**config.mk**
```make
export PLATFORM = ihp-sg13g2
export DESIGN_NAME = wb_timing_master
export DESIGN_NICKNAME = d
export VERILOG_FILES = /design/src/rtl/wb_timing_master.sv
export SDC_FILE = /design/constraint.sdc
export NUM_CORES = 1
export LEC_CHECK = 0
export ABC_CLOCK_PERIOD_IN_PS = 9620
export BUFFER_PORTS_ARGS = -buffer_cell sg13g2_buf_2
export CAP_MARGIN = 15
export CORE_MARGIN = 20
export CORE_UTILIZATION = 50
export DETAILED_ROUTE_END_ITERATION = 8
export HOLD_SLACK_MARGIN = 0.05
export PLACE_DENSITY = 0.91
export SYNTH_ARGS = -nofsm -noshare
export SYNTH_HDL_FRONTEND = slang
export SYNTH_SLANG_ARGS = --single-unit
```
**constraint.sdc**
```tcl
create_clock -name wb_clk_i -period 9.62 [get_ports wb_clk_i]
set_input_delay 2.405 -clock wb_clk_i [delete_from_list [all_inputs] [get_ports wb_clk_i]]
set_output_delay 2.405 -clock wb_clk_i [all_outputs]
set_load 0.02 [all_outputs]
```
**src/rtl/wb_timing_master.sv**
```systemverilog
// Wishbone classic single-transfer initiator that measures slave ack latency, with a timeout bound.
// One bus cycle per command, response held until rsp_ready; next command accepted one cycle later.
module wb_timing_master #(
   parameter int LAT_W   = 16,
   parameter int TIMEOUT = 1000
) (
   input  logic             wb_clk_i,
   input  logic             wb_rst_i,
   input  logic             cmd_valid,
   output logic             cmd_ready,
   input  logic             cmd_we,
   input  logic [3:0]       cmd_sel,
   input  logic [31:0]      cmd_adr,
   input  logic [31:0]      cmd_dat,
   output logic             wbm_cyc_o,
   output logic             wbm_stb_o,
   output logic             wbm_we_o,
   output logic [3:0]       wbm_sel_o,
   output logic [31:0]      wbm_adr_o,
   output logic [31:0]      wbm_dat_o,
   input  logic             wbm_ack_i,
   input  logic [31:0]      wbm_dat_i,
   output logic             rsp_valid,
   input  logic             rsp_ready,
   output logic [31:0]      rsp_dat,
   output logic             rsp_timeout,
   output logic [LAT_W-1:0] rsp_latency
);

   typedef enum logic [1:0] {IDLE, BUS, RESP} state_t;

   typedef struct packed {
      logic        we;
      logic [3:0]  sel;
      logic [31:0] adr;
      logic [31:0] dat;
   } cmd_t;

   localparam logic [LAT_W-1:0] TO_L    = LAT_W'(TIMEOUT);
   localparam logic [LAT_W-1:0] CNT_MAX = '1;
   localparam logic [LAT_W-1:0] CNT_ONE = LAT_W'(1);

   state_t           state_q, state_d;
   logic [LAT_W-1:0] cnt_q, cnt_d;
   logic             cmd_ready_q, cmd_ready_d;
   logic             cyc_q, cyc_d;
   logic             stb_q, stb_d;
   cmd_t             cmd_q, cmd_d;
   logic             rsp_valid_q, rsp_valid_d;
   logic [31:0]      rsp_dat_q, rsp_dat_d;
   logic             rsp_timeout_q, rsp_timeout_d;
   logic [LAT_W-1:0] rsp_latency_q, rsp_latency_d;

   always_comb begin
      state_d       = state_q;
      cnt_d         = cnt_q;
      cmd_ready_d   = cmd_ready_q;
      cyc_d         = cyc_q;
      stb_d         = stb_q;
      cmd_d         = cmd_q;
      rsp_valid_d   = rsp_valid_q;
      rsp_dat_d     = rsp_dat_q;
      rsp_timeout_d = rsp_timeout_q;
      rsp_latency_d = rsp_latency_q;

      case (state_q)
         IDLE: begin
            if (cmd_valid) begin
               cmd_d.we      = cmd_we;
               cmd_d.sel     = cmd_sel;
               cmd_d.adr     = cmd_adr;
               cmd_d.dat     = cmd_dat;
               cyc_d         = 1'b1;
               stb_d         = 1'b1;
               cnt_d         = CNT_ONE;
               rsp_dat_d     = '0;
               rsp_timeout_d = 1'b0;
               rsp_latency_d = '0;
               cmd_ready_d   = 1'b0;
               state_d       = BUS;
            end
         end
         BUS: begin
            // An ack in the timeout cycle still counts as a completed transfer.
            if (wbm_ack_i) begin
               rsp_latency_d = cnt_q;
               rsp_dat_d     = cmd_q.we ? 32'h0 : wbm_dat_i;
               rsp_timeout_d = 1'b0;
               cyc_d         = 1'b0;
               stb_d         = 1'b0;
               rsp_valid_d   = 1'b1;
               state_d       = RESP;
            end else if ((TIMEOUT != 0) && (cnt_q == TO_L)) begin
               rsp_latency_d = TO_L;
               rsp_dat_d     = '0;
               rsp_timeout_d = 1'b1;
               cyc_d         = 1'b0;
               stb_d         = 1'b0;
               rsp_valid_d   = 1'b1;
               state_d       = RESP;
            end else if (cnt_q != CNT_MAX) begin
               cnt_d = cnt_q + CNT_ONE;
            end
         end
         RESP: begin
            if (rsp_ready) begin
               rsp_valid_d = 1'b0;
               cmd_ready_d = 1'b1;
               state_d     = IDLE;
            end
         end
         default: begin
            state_d = IDLE;
         end
      endcase
   end

   always_ff @(posedge wb_clk_i or posedge wb_rst_i) begin
      if (wb_rst_i) begin
         state_q       <= IDLE;
         cnt_q         <= '0;
         cmd_ready_q   <= 1'b1;
         cyc_q         <= 1'b0;
         stb_q         <= 1'b0;
         cmd_q         <= '0;
         rsp_valid_q   <= 1'b0;
         rsp_dat_q     <= '0;
         rsp_timeout_q <= 1'b0;
         rsp_latency_q <= '0;
      end else begin
         state_q       <= state_d;
         cnt_q         <= cnt_d;
         cmd_ready_q   <= cmd_ready_d;
         cyc_q         <= cyc_d;
         stb_q         <= stb_d;
         cmd_q         <= cmd_d;
         rsp_valid_q   <= rsp_valid_d;
         rsp_dat_q     <= rsp_dat_d;
         rsp_timeout_q <= rsp_timeout_d;
         rsp_latency_q <= rsp_latency_d;
      end
   end

   assign cmd_ready   = cmd_ready_q;
   assign wbm_cyc_o   = cyc_q;
   assign wbm_stb_o   = stb_q;
   assign wbm_we_o    = cmd_q.we;
   assign wbm_sel_o   = cmd_q.sel;
   assign wbm_adr_o   = cmd_q.adr;
   assign wbm_dat_o   = cmd_q.dat;
   assign rsp_valid   = rsp_valid_q;
   assign rsp_dat     = rsp_dat_q;
   assign rsp_timeout = rsp_timeout_q;
   assign rsp_latency = rsp_latency_q;

endmodule

```
Yosys cells after proc, flatten, opt, wreduce, memory -nomap -nowiden
Index checks and enable logic that the tools add are counted.

word-level totals
  word-level logic and storage cells = 65
  flip-flop bits (word level) = 139
  bits of input ports = 106

operators by class
  reduce and logical (&&, ||, !) cells = 10
  eq/ne operators = 10
  add/sub/neg operators = 1
  multiplexer cells = 32

operators by type and width
  kind                                                                      number
  32-bit 2-to-1 mux                                                         4
  16-bit 2-to-1 mux                                                         7
  16-bit one-hot mux with 2 select lines                                    2
  32-bit one-hot mux with 2 select lines                                    1
  16-bit by 1-bit adder with 16-bit output (second input constant)          1
  16-bit by 10-bit equality test with 1-bit output (second input constant)  1
  16-bit inequality test (second input constant)                            1
  3-bit AND reduction                                                       4
  2-bit inequality test (second input constant)                             5
  1-bit 2-to-1 mux                                                          9
  2-bit 2-to-1 mux                                                          4
  1-bit one-hot mux with 2 select lines                                     4
  2-bit one-hot mux with 3 select lines                                     1
  2-bit nonzero test                                                        3
  5-bit AND reduction                                                       1
  3-bit inequality test (second input constant)                             1
  2-bit by 1-bit equality test with 1-bit output (second input constant)    1
  2-bit equality test (second input constant)                               1
  2-bit logical NOT                                                         1
  2-bit AND reduction                                                       1

Depth between registers and ports, before layout
Gate-level depths: netlist of run 1.

  depth in word-level cells = 5
  gate-level depth with buffers = 9
  depth with buffers taken out = 5

Worst setup path after synthesis of run 1
No wires, ideal clock.

  path kind = input to register
  from = in cmd_valid
  to = reg cnt_q[10]
  cell stages on the path = 7
  arrival time = 3.079 ns
  setup time = 0.122 ns
  required time = 9.498 ns
  path slack = 6.419 ns
  path buffers = 2
  path through = nand2b_1 > a21o_1 > buf_2 > a21o_1 > buf_2 > o21ai_1 > o21ai_1

between the ends
  word-level cells in the longest chain between the ends = 2

ends and longest elaborated chain
  element                                 line  source
  from (decl)                             9     input logic cmd_valid,
  2-bit inequality test (no source line)  --
  5-bit AND reduction (no source line)    --
  to (signal assigned)                    132   cnt_q <= cnt_d;
  to (decl)                               44    logic [LAT_W-1:0] cnt_q, cnt_d;

Every way passes these cells.
A chain may end at the register's enable or synchronous reset.

Final worst setup path of run 1
  from = in cmd_valid
  to = reg rsp_dat_q[27], in the netlist rsp_dat[27]

between the ends
  word-level cells in the longest chain between the ends = 2

ends and longest elaborated chain
  element                                 line  source
  2-bit inequality test (no source line)  --
  3-bit AND reduction (no source line)    --
  to (signal assigned)                    138   rsp_dat_q <= rsp_dat_d;
  to (decl)                               50    logic [31:0] rsp_dat_q, rsp_dat_d;

Every way passes these cells.

==> summary by stage, run 1 <==
Synthesis
Ranked by total cell area, the synthesized netlist is headed by sg13g2_dfrbpq_1 63%, sg13g2_mux2_1 12%, sg13g2_a21o_1 5.7%, sg13g2_and2_1 4.2%, sg13g2_o21ai_1 2.5%. In the synthesized netlist the dominant register cell turns out to be sg13g2_dfrbpq_1. For this run, the number of Yosys warnings is 1. The top cell type's share of synthesized area is 62.68%. The number of distinct library cells after synthesis is 27. Counting instances in the post-synthesis netlist gives the leading cell types as 139 x sg13g2_dfrbpq_1, 72 x sg13g2_mux2_1, 50 x sg13g2_and2_1. The post-synthesis sequential element count is roughly 140. The most common cell in the synthesized netlist is sg13g2_dfrbpq_1.

The instance count of the mapped netlist is roughly 490. The synthesized design spends more area on one cell type than any other, namely sg13g2_dfrbpq_1. The average instance in the mapped netlist occupies 22.40 um^2. The post-synth net total is 591. The synthesized netlist occupies a cell area of 10860 um^2. The register area share after synthesis is 62.68%.

Run
The total of max-cap violations is 0.

Die
Measured along the y axis, the die boundary spans between 150 and 200 um. After floorplanning, the core was divided into 38 placement rows. The die covers 35120 um^2.

The number of tap cells added at floorplan is 0. In this run the standard cell core region covers 21100 um^2. The die is 187.4 um wide. Once the floorplan was initialized, standard cells occupied 51.50% of the core. The boundary pin count is about 230.

Worst setup path
The number of buffers and inverters on the critical path is 6. STA puts the critical path data required time at 9.86 ns. The worst reg2reg path startpoint is cnt_q[7]$_DFFE_PP0P_. In this run the worst path has a maximum fanout of 8. The endpoint identified for the worst register-to-register timing path is rsp_dat[27]$_DFFE_PP0P_. The cell repeated most along the worst path is sg13g2_buf_1.

The reg2reg setup slack is 7.47 ns. The critical path starts at cmd_valid. STA classifies the critical path endpoint as a flop.

By startpoint and endpoint, the worst setup path is classified as in2reg. The stage delay of the slowest cell on the critical path is 0.30 ns. Measured in cells, the most critical reg-to-reg path has a length of 10. Traced cell by cell, the critical path runs through buf_2 > o21ai_1 > or2_1 > buf_1 > buf_1 > buf_1 > buf_1 > buf_1 > a21o_1. Data on the critical path arrives at its endpoint at between 4 and 5 ns. Among cell families on the critical path, the largest total delay comes from buffers and inverters. The slowest stage of the critical path belongs to the cell sg13g2_o21ai_1. The worst setup path is launched from an input port.

Clocking
The clock latency on the worst-skew pair is ~0.38 ns. Counting along the longest clock path gives a buffer depth of 3. The number of buffers inserted during clock tree synthesis is 49. In this run the post-CTS setup repair buffer count came out at 0.

The tree is rooted in a sg13g2_buf_8. The total number of clock tree sinks is 139. The number of hold buffers added after cts is 0.

The CTS tree is built. The count of instances resized after the clock tree is built is 0. The clock-pin slew of the registers on the worst-case setup and hold paths is 0.03 ns.

The H-tree generated during clock tree synthesis spans 5 levels.

Routing
The count of nets left with antenna violations once routing finished came out at 0. The DRC violation count after routing is 0. Dividing the detail-routed via count by the number of cells gives 6.161.

The total length of routed wires is 25750 um. Detailed routing placed a total of 772 um of wire on Metal4. The DRC marker count from the first detailed-route iteration is 258. The first detailed-routing pass took 4 iterations. The Metal3 routed wirelength is 10670 um.

The via total after detailed routing is 4812. The detailed-routing wirelength on Metal2 is 14280 um. The routed length per placed instance is between 30 and 40 um.

Global route
The leftover overflow at the end of global routing is 0. The initial antenna violation count was 0. The first global-routing pass estimated approximately 39000 um of wire. The pin count of the biggest net entering global routing is 17.

The number of global-route vias before repair came to 5065. The global router's overall resource usage is 9.795%.

Pwr
For this design the static power due to leakage is 556.4 nW. In this run the power density over the cells is 172.5 nW/um^2. VDD sags by at most approximately 1300 uV.

STA
The slew at the pin closest to its max-slew limit is between 0.4 and 0.5 ns. Across the routed clock network, the largest skew measured is 0.01726 ns. The count of endpoints failing hold in the final timing report came to 0. The total negative setup slack is 0 ns. The clock period minus final worst setup slack is 3.780 ns. Hold timing on the final database bottoms out at a slack of roughly 0.3 ns.

The number of max-fanout violations in the final report is 1. Setup repair after global routing left no endpoint under its margin. The count of endpoints failing setup in the final report is 0. The tightest slew margin relative to the limit is 83.43%. The total count of max-transition violations in the final report came to 0. Based on the critical path, the design can be clocked at up to 264.6 MHz. The part of the cycle the worst path needs is 39.29%.

Cells and area
The filler cells instantiated in the layout total 880. The sequential cells in the finished layout cover a total of between 6000 and 7000 um^2. 0 antenna diodes ended up in the layout.

The share of layout cells above drive strength 1 is 35.98%. The synthesis-to-finish area growth is 32.43%. For this run, the post-layout net count is just under 900. The area of the multi-input gates is 3540 um^2.

Placement
The count of buffers from port buffering is 227. The final weighted congestion in routability-driven placement is approximately 0.61. After legalization and detailed placement, the total HPWL measured 19630 um.

Hold path
The worst hold path terminates at rsp_timeout$_DFFE_PP0P_. The tightest min-delay check is of the reg2reg type. The number of cells traversed by the worst hold path is 2. The hold path startpoint is rsp_timeout$_DFFE_PP0P_.

Outcome
The final reports fail on fanout limit. The run finished, with violations left.
## worst max path at each step
stage,to,slack (ns),depth (start not counted)
final,rsp_dat[27]$_DFFE_PP0P_,5.84,9
after global routing,rsp_dat[27]$_DFFE_PP0P_,5.73,9
after CTS,rsp_dat[27]$_DFFE_PP0P_,5.87,9
after detailed placement,rsp_dat[27]$_DFFE_PP0P_,5.54,9
after global placement,rsp_dat[23]$_DFFE_PP0P_,5.66,9
after floorplan,cmd_ready$_DFFE_PP1P_,4.63,1
## kinds of logic after synthesis
kind of cell	count (synthesis)	synth area share (%)
AOI/OAI and AO/OA	95	9.652
buffers and inverters	51	4.743
DFF	139	62.68
muxes	72	12.02
and+or+nand+nor	128	10.91
## power by group
group | switching (mW) | internal (mW)
combinational | 0.334 | 0.273
sequential | 0.0874 | 1.08
clock | 0.207 | 0.496
## final cells by class
type | instances | share of cell area (%)
clock inverters | 11 | 0.4161
flip-flops and latches | 139 | 47.33
clock buffers | 49 | 10.45
repair buffers | 276 | 16.78
multi-input cells | 295 | 24.60
inverters | 11 | 0.4161
## metrics by stage
step | power [mW] | utilization [%] | std cells | worst slack [ns] | cell area, um^2
final | 2.483 | 68.20 | 781 | 5.840 | 14390
after global routing | 2.574 | 68.20 | 781 | 5.733 | 14390
after CTS | 2.491 | 68.20 | 781 | 5.867 | 14390
after detailed placement | 1.776 | 60.78 | 721 | 5.537 | 12820
after global placement | 1.751 | 60.78 | 721 | 5.661 | 12820
after floorplan | 1.542 | - | 485 | 4.635 | 10860
## registers in the layout, indices dropped and copies added (netlist names)
name         count
cmd_ready        1
wbm_sel_o        4
wbm_adr_o       32
rsp_timeout      1
state_q          2
cnt_q           16
wbm_dat_o       32
wbm_we_o         1
rsp_dat         32
rsp_latency     16
wbm_stb_o        1
rsp_valid        1
## metal layers
metal,share of wire [%],GRT usage (%)
Metal5,0.078,0
Metal2,55,26.18
Metal4,3.0,0.1261
Metal3,41,14.28
## worst register-to-register path: stages (launching register included)
cell and delay (ns):
sg13g2_dfrbpq_1 0.24, sg13g2_and4_1 0.30, sg13g2_and4_2 0.26, sg13g2_a21oi_2 0.11, sg13g2_or2_1 0.18, sg13g2_buf_1 0.14
sg13g2_buf_1 0.14, sg13g2_buf_1 0.16, sg13g2_buf_1 0.15, sg13g2_buf_1 0.17, sg13g2_a21o_1 0.18
## placed cells by master, fill, tap and decap left out
| cell | n |
|---|---|
| sg13g2_and3_1 | 3 |
| sg13g2_buf_1 | 49 |
| sg13g2_nand3_1 | 3 |
| sg13g2_nor3_1 | 5 |
| sg13g2_or2_1 | 4 |
| sg13g2_nor2_2 | 2 |
| sg13g2_mux2_1 | 72 |
| sg13g2_o21ai_1 | 30 |
| sg13g2_a22oi_1 | 2 |
| sg13g2_buf_8 | 33 |
| sg13g2_dfrbpq_1 | 139 |
| sg13g2_a21oi_1 | 13 |
| sg13g2_nand4_1 | 11 |
| sg13g2_nor2b_1 | 10 |
| sg13g2_inv_1 | 22 |
| sg13g2_buf_2 | 227 |
| sg13g2_nor2_1 | 11 |
| sg13g2_buf_16 | 16 |
| sg13g2_nand2_2 | 1 |
| sg13g2_a21o_1 | 49 |
| sg13g2_nand2_1 | 13 |
| sg13g2_nor4_1 | 4 |
| sg13g2_and4_2 | 1 |
| sg13g2_nand2b_1 | 7 |
| sg13g2_and2_1 | 50 |
| sg13g2_and4_1 | 3 |
| sg13g2_a21oi_2 | 1 |
Power figures use the tool's default switching activity.
==> inputs of run 2 (changes only) <==
--- a/config.mk
+++ b/config.mk
@@ -5,7 +5,7 @@
 export SDC_FILE = /design/constraint.sdc
 export NUM_CORES = 1
 export LEC_CHECK = 0
-export ABC_CLOCK_PERIOD_IN_PS = 9620
+export ABC_CLOCK_PERIOD_IN_PS = 3560
 export BUFFER_PORTS_ARGS = -buffer_cell sg13g2_buf_2
 export CAP_MARGIN = 15
 export CORE_MARGIN = 20
==> constraint.sdc (replaced) <==
create_clock -name wb_clk_i -period 3.56 [get_ports wb_clk_i]
set_input_delay 0.89 -clock wb_clk_i [delete_from_list [all_inputs] [get_ports wb_clk_i]]
set_output_delay 0.89 -clock wb_clk_i [all_outputs]
set_load 0.02 [all_outputs]
==> summary by stage, run 2 (same netlist as run 1, synthesis figures left out) <==
Outcome
The run finished, with violations left. The final reports fail on fanout limit.

Routing
The routed via count divided by cell count is about 6. For this run, design rule violations remaining after detail routing come to 0. The detailed-router iteration count before antenna repair is 4. After detailed routing, the total wire length is approximately 25000 um. The first routing iteration left 274 violations. The count of nets left with antenna violations once routing finished came out at 0. The final route contains 4751 vias. The routed length per placed instance is between 30 and 40 um.

Worst setup path
Along the worst path, the maximum fanout reaches 8. STA puts the critical path data arrival time at 2.28 ns. Counting cells, the worst reg-to-reg path comes to 8.

The startpoint identified for the worst register-to-register timing path is cnt_q[8]$_DFFE_PP0P_. The kind of start point of the critical path is an input port. The endpoint identified for the worst register-to-register timing path is rsp_dat[5]$_DFFE_PP0P_. The kind of critical path is in2reg. STA classifies the critical path endpoint as a flop.

The data required time of the critical path is about 3.8 ns. The reg2reg setup slack is ~1.7 ns.

Clocking
TritonCTS built the clock tree. The largest buffer count on any clock path is 3. Once the clock tree was built, the resizer swapped 0 gates to a different size. The H-tree was split into 5 levels.

The number of hold buffers added after cts is 0. In this run the post-CTS setup repair buffer count came out at 0. The number of buffers inserted during clock tree synthesis is 49. CTS saw 139 sinks. The clock-pin slew of the registers on the worst-case setup and hold paths is ~0.03 ns. The cell sitting at the root of the clock tree is a sg13g2_buf_8. The clock latency on the worst-skew pair is 0.38 ns.

Pwr
Of the total power, the clock network draws 28.4%. For this design the total switching power over the nets is between 1.5 and 2 mW. Registers are responsible for 47.3% of the overall power.

The worst supply voltage drop on vdd is 4744 uV. The power share of the combinational group is 24.3%. Summed over all cells, the static leakage comes to 555.0 nW. The proportion of total power due to net switching is approximately a quarter. The internal power of the cells totals between 5 and 6 mW. The total power after layout is 6.689 mW.

The cell area power density is 464.8 nW/um^2.

STA
The count of endpoints failing hold in the final timing report is 0. The slew at the pin closest to its max-slew limit is ~0.43 ns. The worst hold slack is 0.3051 ns. The number of max-fanout violations in the final report is 1. The clock period minus final worst setup slack is 2.044 ns. Setup repair after global routing left no endpoint under its margin. The total count of max-transition violations in the final report came to 0. Setup violations remaining at the end of the flow were counted as 0. Summed over all failing endpoints, the final setup total negative slack is 0 ns. Dividing the final minimum period by the clock period gives between 50 and 60%. The maximum operating frequency is 489.3 MHz.

Clock skew on the completed layout was measured at 0.02605 ns. Measured against its own limit, the worst slew margin works out to 82.76%.

Cells and area
The number of nets at the end of the flow is roughly 900. Relative to the synthesized area, the layout overhead comes to 32.46%. The top cell types in the final layout, fill and taps aside, are 229 x sg13g2_buf_2, 139 x sg13g2_dfrbpq_1, 72 x sg13g2_mux2_1, 50 x sg13g2_and2_1, 49 x sg13g2_a21o_1. Cells with a size suffix above 1 make up 36.24% of the layout. The most frequent standard cell in the layout excluding fill and tap cells is sg13g2_buf_2. 0 antenna diodes ended up in the layout. Once layout is complete, the cells apart from fillers number 781. For this run, the share of the core covered by cells in the final layout is roughly 68%.

Global route
Summed over all layers, the global routing overflow is 0. The global router's overall resource usage is 9.537%. Entering global routing, the biggest net connects 17 pins. The first global-routing pass estimated roughly 38000 um of wire.

The number of global-route vias before repair was 4937. The initial antenna violation count is 0.

Hold path
The hold path startpoint is rsp_latency[2]$_DFFE_PP0P_. The hold path endpoint is rsp_latency[2]$_DFFE_PP0P_. The class of the tightest hold or removal check is reg2reg. Along the worst hold path, the cell count comes to 1.

Die
The initial cell density of the core is 51.50%. The x dimension of the die is 187.4 um. The die height is 187.4 um. The core region is 21100 um^2. The flow inserted 0 tap cells.

The number of standard-cell rows in the floorplan is 38. In this run the count of I/O pins placed on the die edge is 228. The die covers 35120 um^2.

Placement
The cell count after placement is 721. Detailed placement finished with a half-perimeter wire length of around 20000 um. The count of buffers from port buffering is about 230. The congestion estimate from routability-driven global placement came to between 0.6 and 0.7.

Run
The total of max-cap violations is 0.
-- run 2: worst max-delay path by stage --
stage | start | end | slack (ns)
2_1_floorplan | wb_rst_i | cmd_ready$_DFFE_PP1P_ | 0.09
3_3_place_gp | cmd_valid | wbm_adr_o[1]$_DFFE_PP0P_ | 1.27
3_5_place_dp | cmd_valid | wbm_adr_o[28]$_DFFE_PP0P_ | 1.16
4_1_cts | cmd_valid | wbm_stb_o$_DFFE_PP0P_ | 1.55
5_1_grt | wbm_ack_i | rsp_dat[5]$_DFFE_PP0P_ | 1.42
6_report | cmd_valid | wbm_stb_o$_DFFE_PP0P_ | 1.52
-- run 2: layer usage --
metal   wire, um  vias to the layer above  GRT usage [%]  share of wire (%)
Metal4       553                        2        0.05044                2.2
Metal1         -                     2369              -                  -
Metal5         3                        -              0              0.012
Metal2     13960                     2263          25.17                 55
Metal3     10640                      117          14.20                 42
-- run 2: power groups by stage --
stage / clock [mW] / combinational [mW] / sequential (mW)
6_report: 1.90 / 1.63 / 3.16
5_1_grt: 2.00 / 1.74 / 3.21
4_1_cts: 1.91 / 1.64 / 3.17
3_5_place_dp: 0 / 1.62 / 3.17
3_3_place_gp: 0 / 1.58 / 3.15
2_1_floorplan: 0 / 0.734 / 3.43
-- run 2: final cells by class --
| type | instances | area (um^2) |
|---|---|---|
| clock inverters | 11 | 59.88 |
| flip-flops and latches | 139 | 6809 |
| clock buffers | 49 | 1504 |
| repair buffers | 276 | 2419 |
| multi-input cells | 295 | 3540 |
| fillers | 889 | 6706 |
| inverters | 11 | 59.88 |
-- run 2: metrics by stage --
stage / cell area [um^2] / setup slack [ns]
after floorplan: 10860 / 0.08959
after global placement: 12830 / 1.272
after detailed placement: 12830 / 1.163
after CTS: 14390 / 1.554
after global routing: 14390 / 1.418
final: 14390 / 1.516
-- run 2: worst max-delay path, stage by stage --
cell            delay, ns
sg13g2_buf_2         0.07
sg13g2_o21ai_1       0.35
sg13g2_or2_1         0.24
sg13g2_buf_1         0.21
sg13g2_buf_1         0.18
sg13g2_buf_1         0.19
sg13g2_a21o_1        0.15
==> inputs of run 3 (changes only) <==
--- a/config.mk
+++ b/config.mk
@@ -5,7 +5,7 @@
 export SDC_FILE = /design/constraint.sdc
 export NUM_CORES = 1
 export LEC_CHECK = 0
-export ABC_CLOCK_PERIOD_IN_PS = 3560
+export ABC_CLOCK_PERIOD_IN_PS = 2100
 export BUFFER_PORTS_ARGS = -buffer_cell sg13g2_buf_2
 export CAP_MARGIN = 15
 export CORE_MARGIN = 20
==> constraint.sdc (replaced) <==
create_clock -name wb_clk_i -period 2.1 [get_ports wb_clk_i]
set_input_delay 0.525 -clock wb_clk_i [delete_from_list [all_inputs] [get_ports wb_clk_i]]
set_output_delay 0.525 -clock wb_clk_i [all_outputs]
set_load 0.02 [all_outputs]
==> summary by stage, run 3 (same netlist as run 1, synthesis figures left out) <==
STA
The count of endpoints failing hold in the final timing report is 0. The tightest slew margin relative to the limit is 85.76%. The number of max-fanout violations in the final report was 1. In the finished design, the share of the clock period the worst path needs comes to 78.83%. Setup violations remaining at the end of the flow were counted as 0. Setup repair after global routing left no endpoint under its margin.

The clock skew is 0.009908 ns. The slew at the pin closest to its max-slew limit is 0.3572 ns. The worst hold slack is roughly 0.30 ns.

The total count of max-transition violations in the final report is 0. The clock period minus final worst setup slack is 1.655 ns. Setup total negative slack on the finished layout was measured at 0 ns. For this run, the top clock speed supported by timing is 604.1 MHz.

Clocking
The CTS tree is built. Gates resized during post-CTS repair numbered 0. The largest buffer count on any clock path is 3.

For this design, the sink count on the clock tree is ~140. The clock-pin slew of the registers on the worst-case setup and hold paths is 0.02 ns. The number of buffers inserted during clock tree synthesis is 49.

Clock tree synthesis selected as its root buffer the cell sg13g2_buf_8. The number of hold buffers added after cts is 0. The buffers inserted during post-CTS setup optimization is 0. The clock tree synthesis step divided the H-tree into 5 levels. At the later pin of the worst-skew pair, clock insertion delay measures 0.36 ns.

Placement
The detailed-placement wirelength estimate is 20450 um. The final weighted congestion in routability-driven placement is 0.6313. The count of buffers from port buffering is 227.

Worst setup path
The worst setup path is captured at a flop. The worst setup path is launched from a flop. Measured in cells, the most critical reg-to-reg path has a length of 7. The data required time of the critical path is 2.34 ns. The startpoint identified for the worst register-to-register timing path is cnt_q[7]$_DFFE_PP0P_. The critical path data arrival time is roughly 1.9 ns. The critical path starts at cnt_q[7]$_DFFE_PP0P_. The kind of critical path is reg2reg. Along the worst path, the maximum fanout reaches 8.

Pwr
The worst supply voltage drop on vdd is around 7600 uV. The reported leakage power is ~550 nW. Power spread over the standard cell area amounts to 788.1 nW/um^2. The total power after layout is 11.39 mW.

Global route
The initial antenna violation count is 0. The pin count of the biggest net entering global routing is 17. The number of global-route vias before repair is ~5000. The first global-routing pass estimated 39150 um of wire.

Summed over all layers, the global routing overflow is 0. The global router's overall resource usage is 9.798%.

Die
The region available for standard cell placement spans between 20000 and 25000 um^2. The die covers 35120 um^2. The die height is approximately 190 um.

The x dimension of the die is 187.4 um. The design received a total of 0 well taps at floorplan. For this configuration, the core starts out at a cell density of 51.50%. During I/O placement, the number of pins put on the boundary was 228. After floorplanning, the core was divided into 38 placement rows.

Cells and area
Compared with the post-synthesis result, the final layout area differs by 33.00%. For this run, the post-layout net count is 885. The share of layout cells above drive strength 1 is 36.42%. The library cells used most frequently in the layout, excluding fill and tap cells, are 232 x sg13g2_buf_2, 139 x sg13g2_dfrbpq_1, 72 x sg13g2_mux2_1, 51 x sg13g2_buf_1, 50 x sg13g2_and2_1.

The antenna diode instance count is 0. Leaving out fill and tap cells, the most frequent cell in the layout is sg13g2_buf_2.

Hold path
The min-delay analysis places its worst path in the category reg2reg. The hold path startpoint is rsp_latency[8]$_DFFE_PP0P_. The worst hold path was traced through 2 stages.

Routing
Once detail routing completed, the nets flagged for antenna violations numbered 0. After detailed routing, the total wire length is 26130 um. The detailed-router iteration count before antenna repair is 4.

The DRC marker count from the first detailed-route iteration is between 200 and 300. The routed layout has slightly below 5000 vias. After detailed routing, the average wire length per cell comes to around 33 um. The DRC violation count after routing is 0. The routed via count divided by cell count is 6.100.

Run
Max-cap violations in this run came to 0.

Outcome
The final reports fail on fanout limit. The flow ran to the end, but the final reports show violations.
run 3: changes by cell type in the layout (fill, tap and decap cells not counted):
cell / previous run / this run
sg13g2_inv_1: 22 / 21
sg13g2_buf_2: 229 / 232
sg13g2_buf_1: 47 / 51
sg13g2_inv_2: 0 / 1
run 3: final timing paths:
kind / slack [ns] / end
worst min register to register: 0.30 / rsp_latency[8]$_DFFE_PP0P_
worst min-delay path: 0.30 / rsp_latency[8]$_DFFE_PP0P_
worst max-delay path: 0.44 / rsp_dat[0]$_DFFE_PP0P_
max in group asynchronous: 1.11 / rsp_latency[5]$_DFFE_PP0P_
min in group asynchronous: 0.55 / cnt_q[15]$_DFFE_PP0P_
worst max register to register: 0.44 / rsp_dat[0]$_DFFE_PP0P_
run 3: where the power goes:
group          switching (mW)  internal (mW)
Combinational            1.54           1.27
Sequential              0.391           4.97
Clock                   0.957           2.27
Total                    2.88           8.50
run 3: layer usage:
metal   up-vias  global-route usage, %  wire length (um)
Metal1     2386                      -                 -
Metal2     2287                  26.53             14800
Metal3      134                  13.99             10480
Metal4        0                 0.1639               853
Metal5        -                      0                 0
run 3: area by class of cell:
type	count	area, um^2
sequential	139	6809
clock buffer	49	1504
timing repair buffer	283	2475
clock inverter	11	59.88
fill	905	6648
inverter	11	61.69
multi-input combinational	295	3540
run 3: critical path, stage by stage, from the launching register on:
cell and delay, ns:
sg13g2_dfrbpq_1 0.25, sg13g2_and4_1 0.31, sg13g2_and4_2 0.26, sg13g2_a21oi_2 0.12, sg13g2_or2_1 0.20, sg13g2_buf_2 0.14
sg13g2_buf_1 0.13, sg13g2_a21o_1 0.14
run 3: stage by stage:
stage | instance area, um^2 | setup slack [ns] | std cells | util (%)
finish | 14450 | 0.4446 | 788 | 68.49
floorplan | 10870 | 0.1547 | 485 | -
detailed placement | 12890 | 0.3561 | 728 | 61.08
CTS | 14450 | 0.4427 | 788 | 68.49
global route | 14450 | 0.3415 | 788 | 68.49
global placement | 12890 | 0.4531 | 728 | 61.08
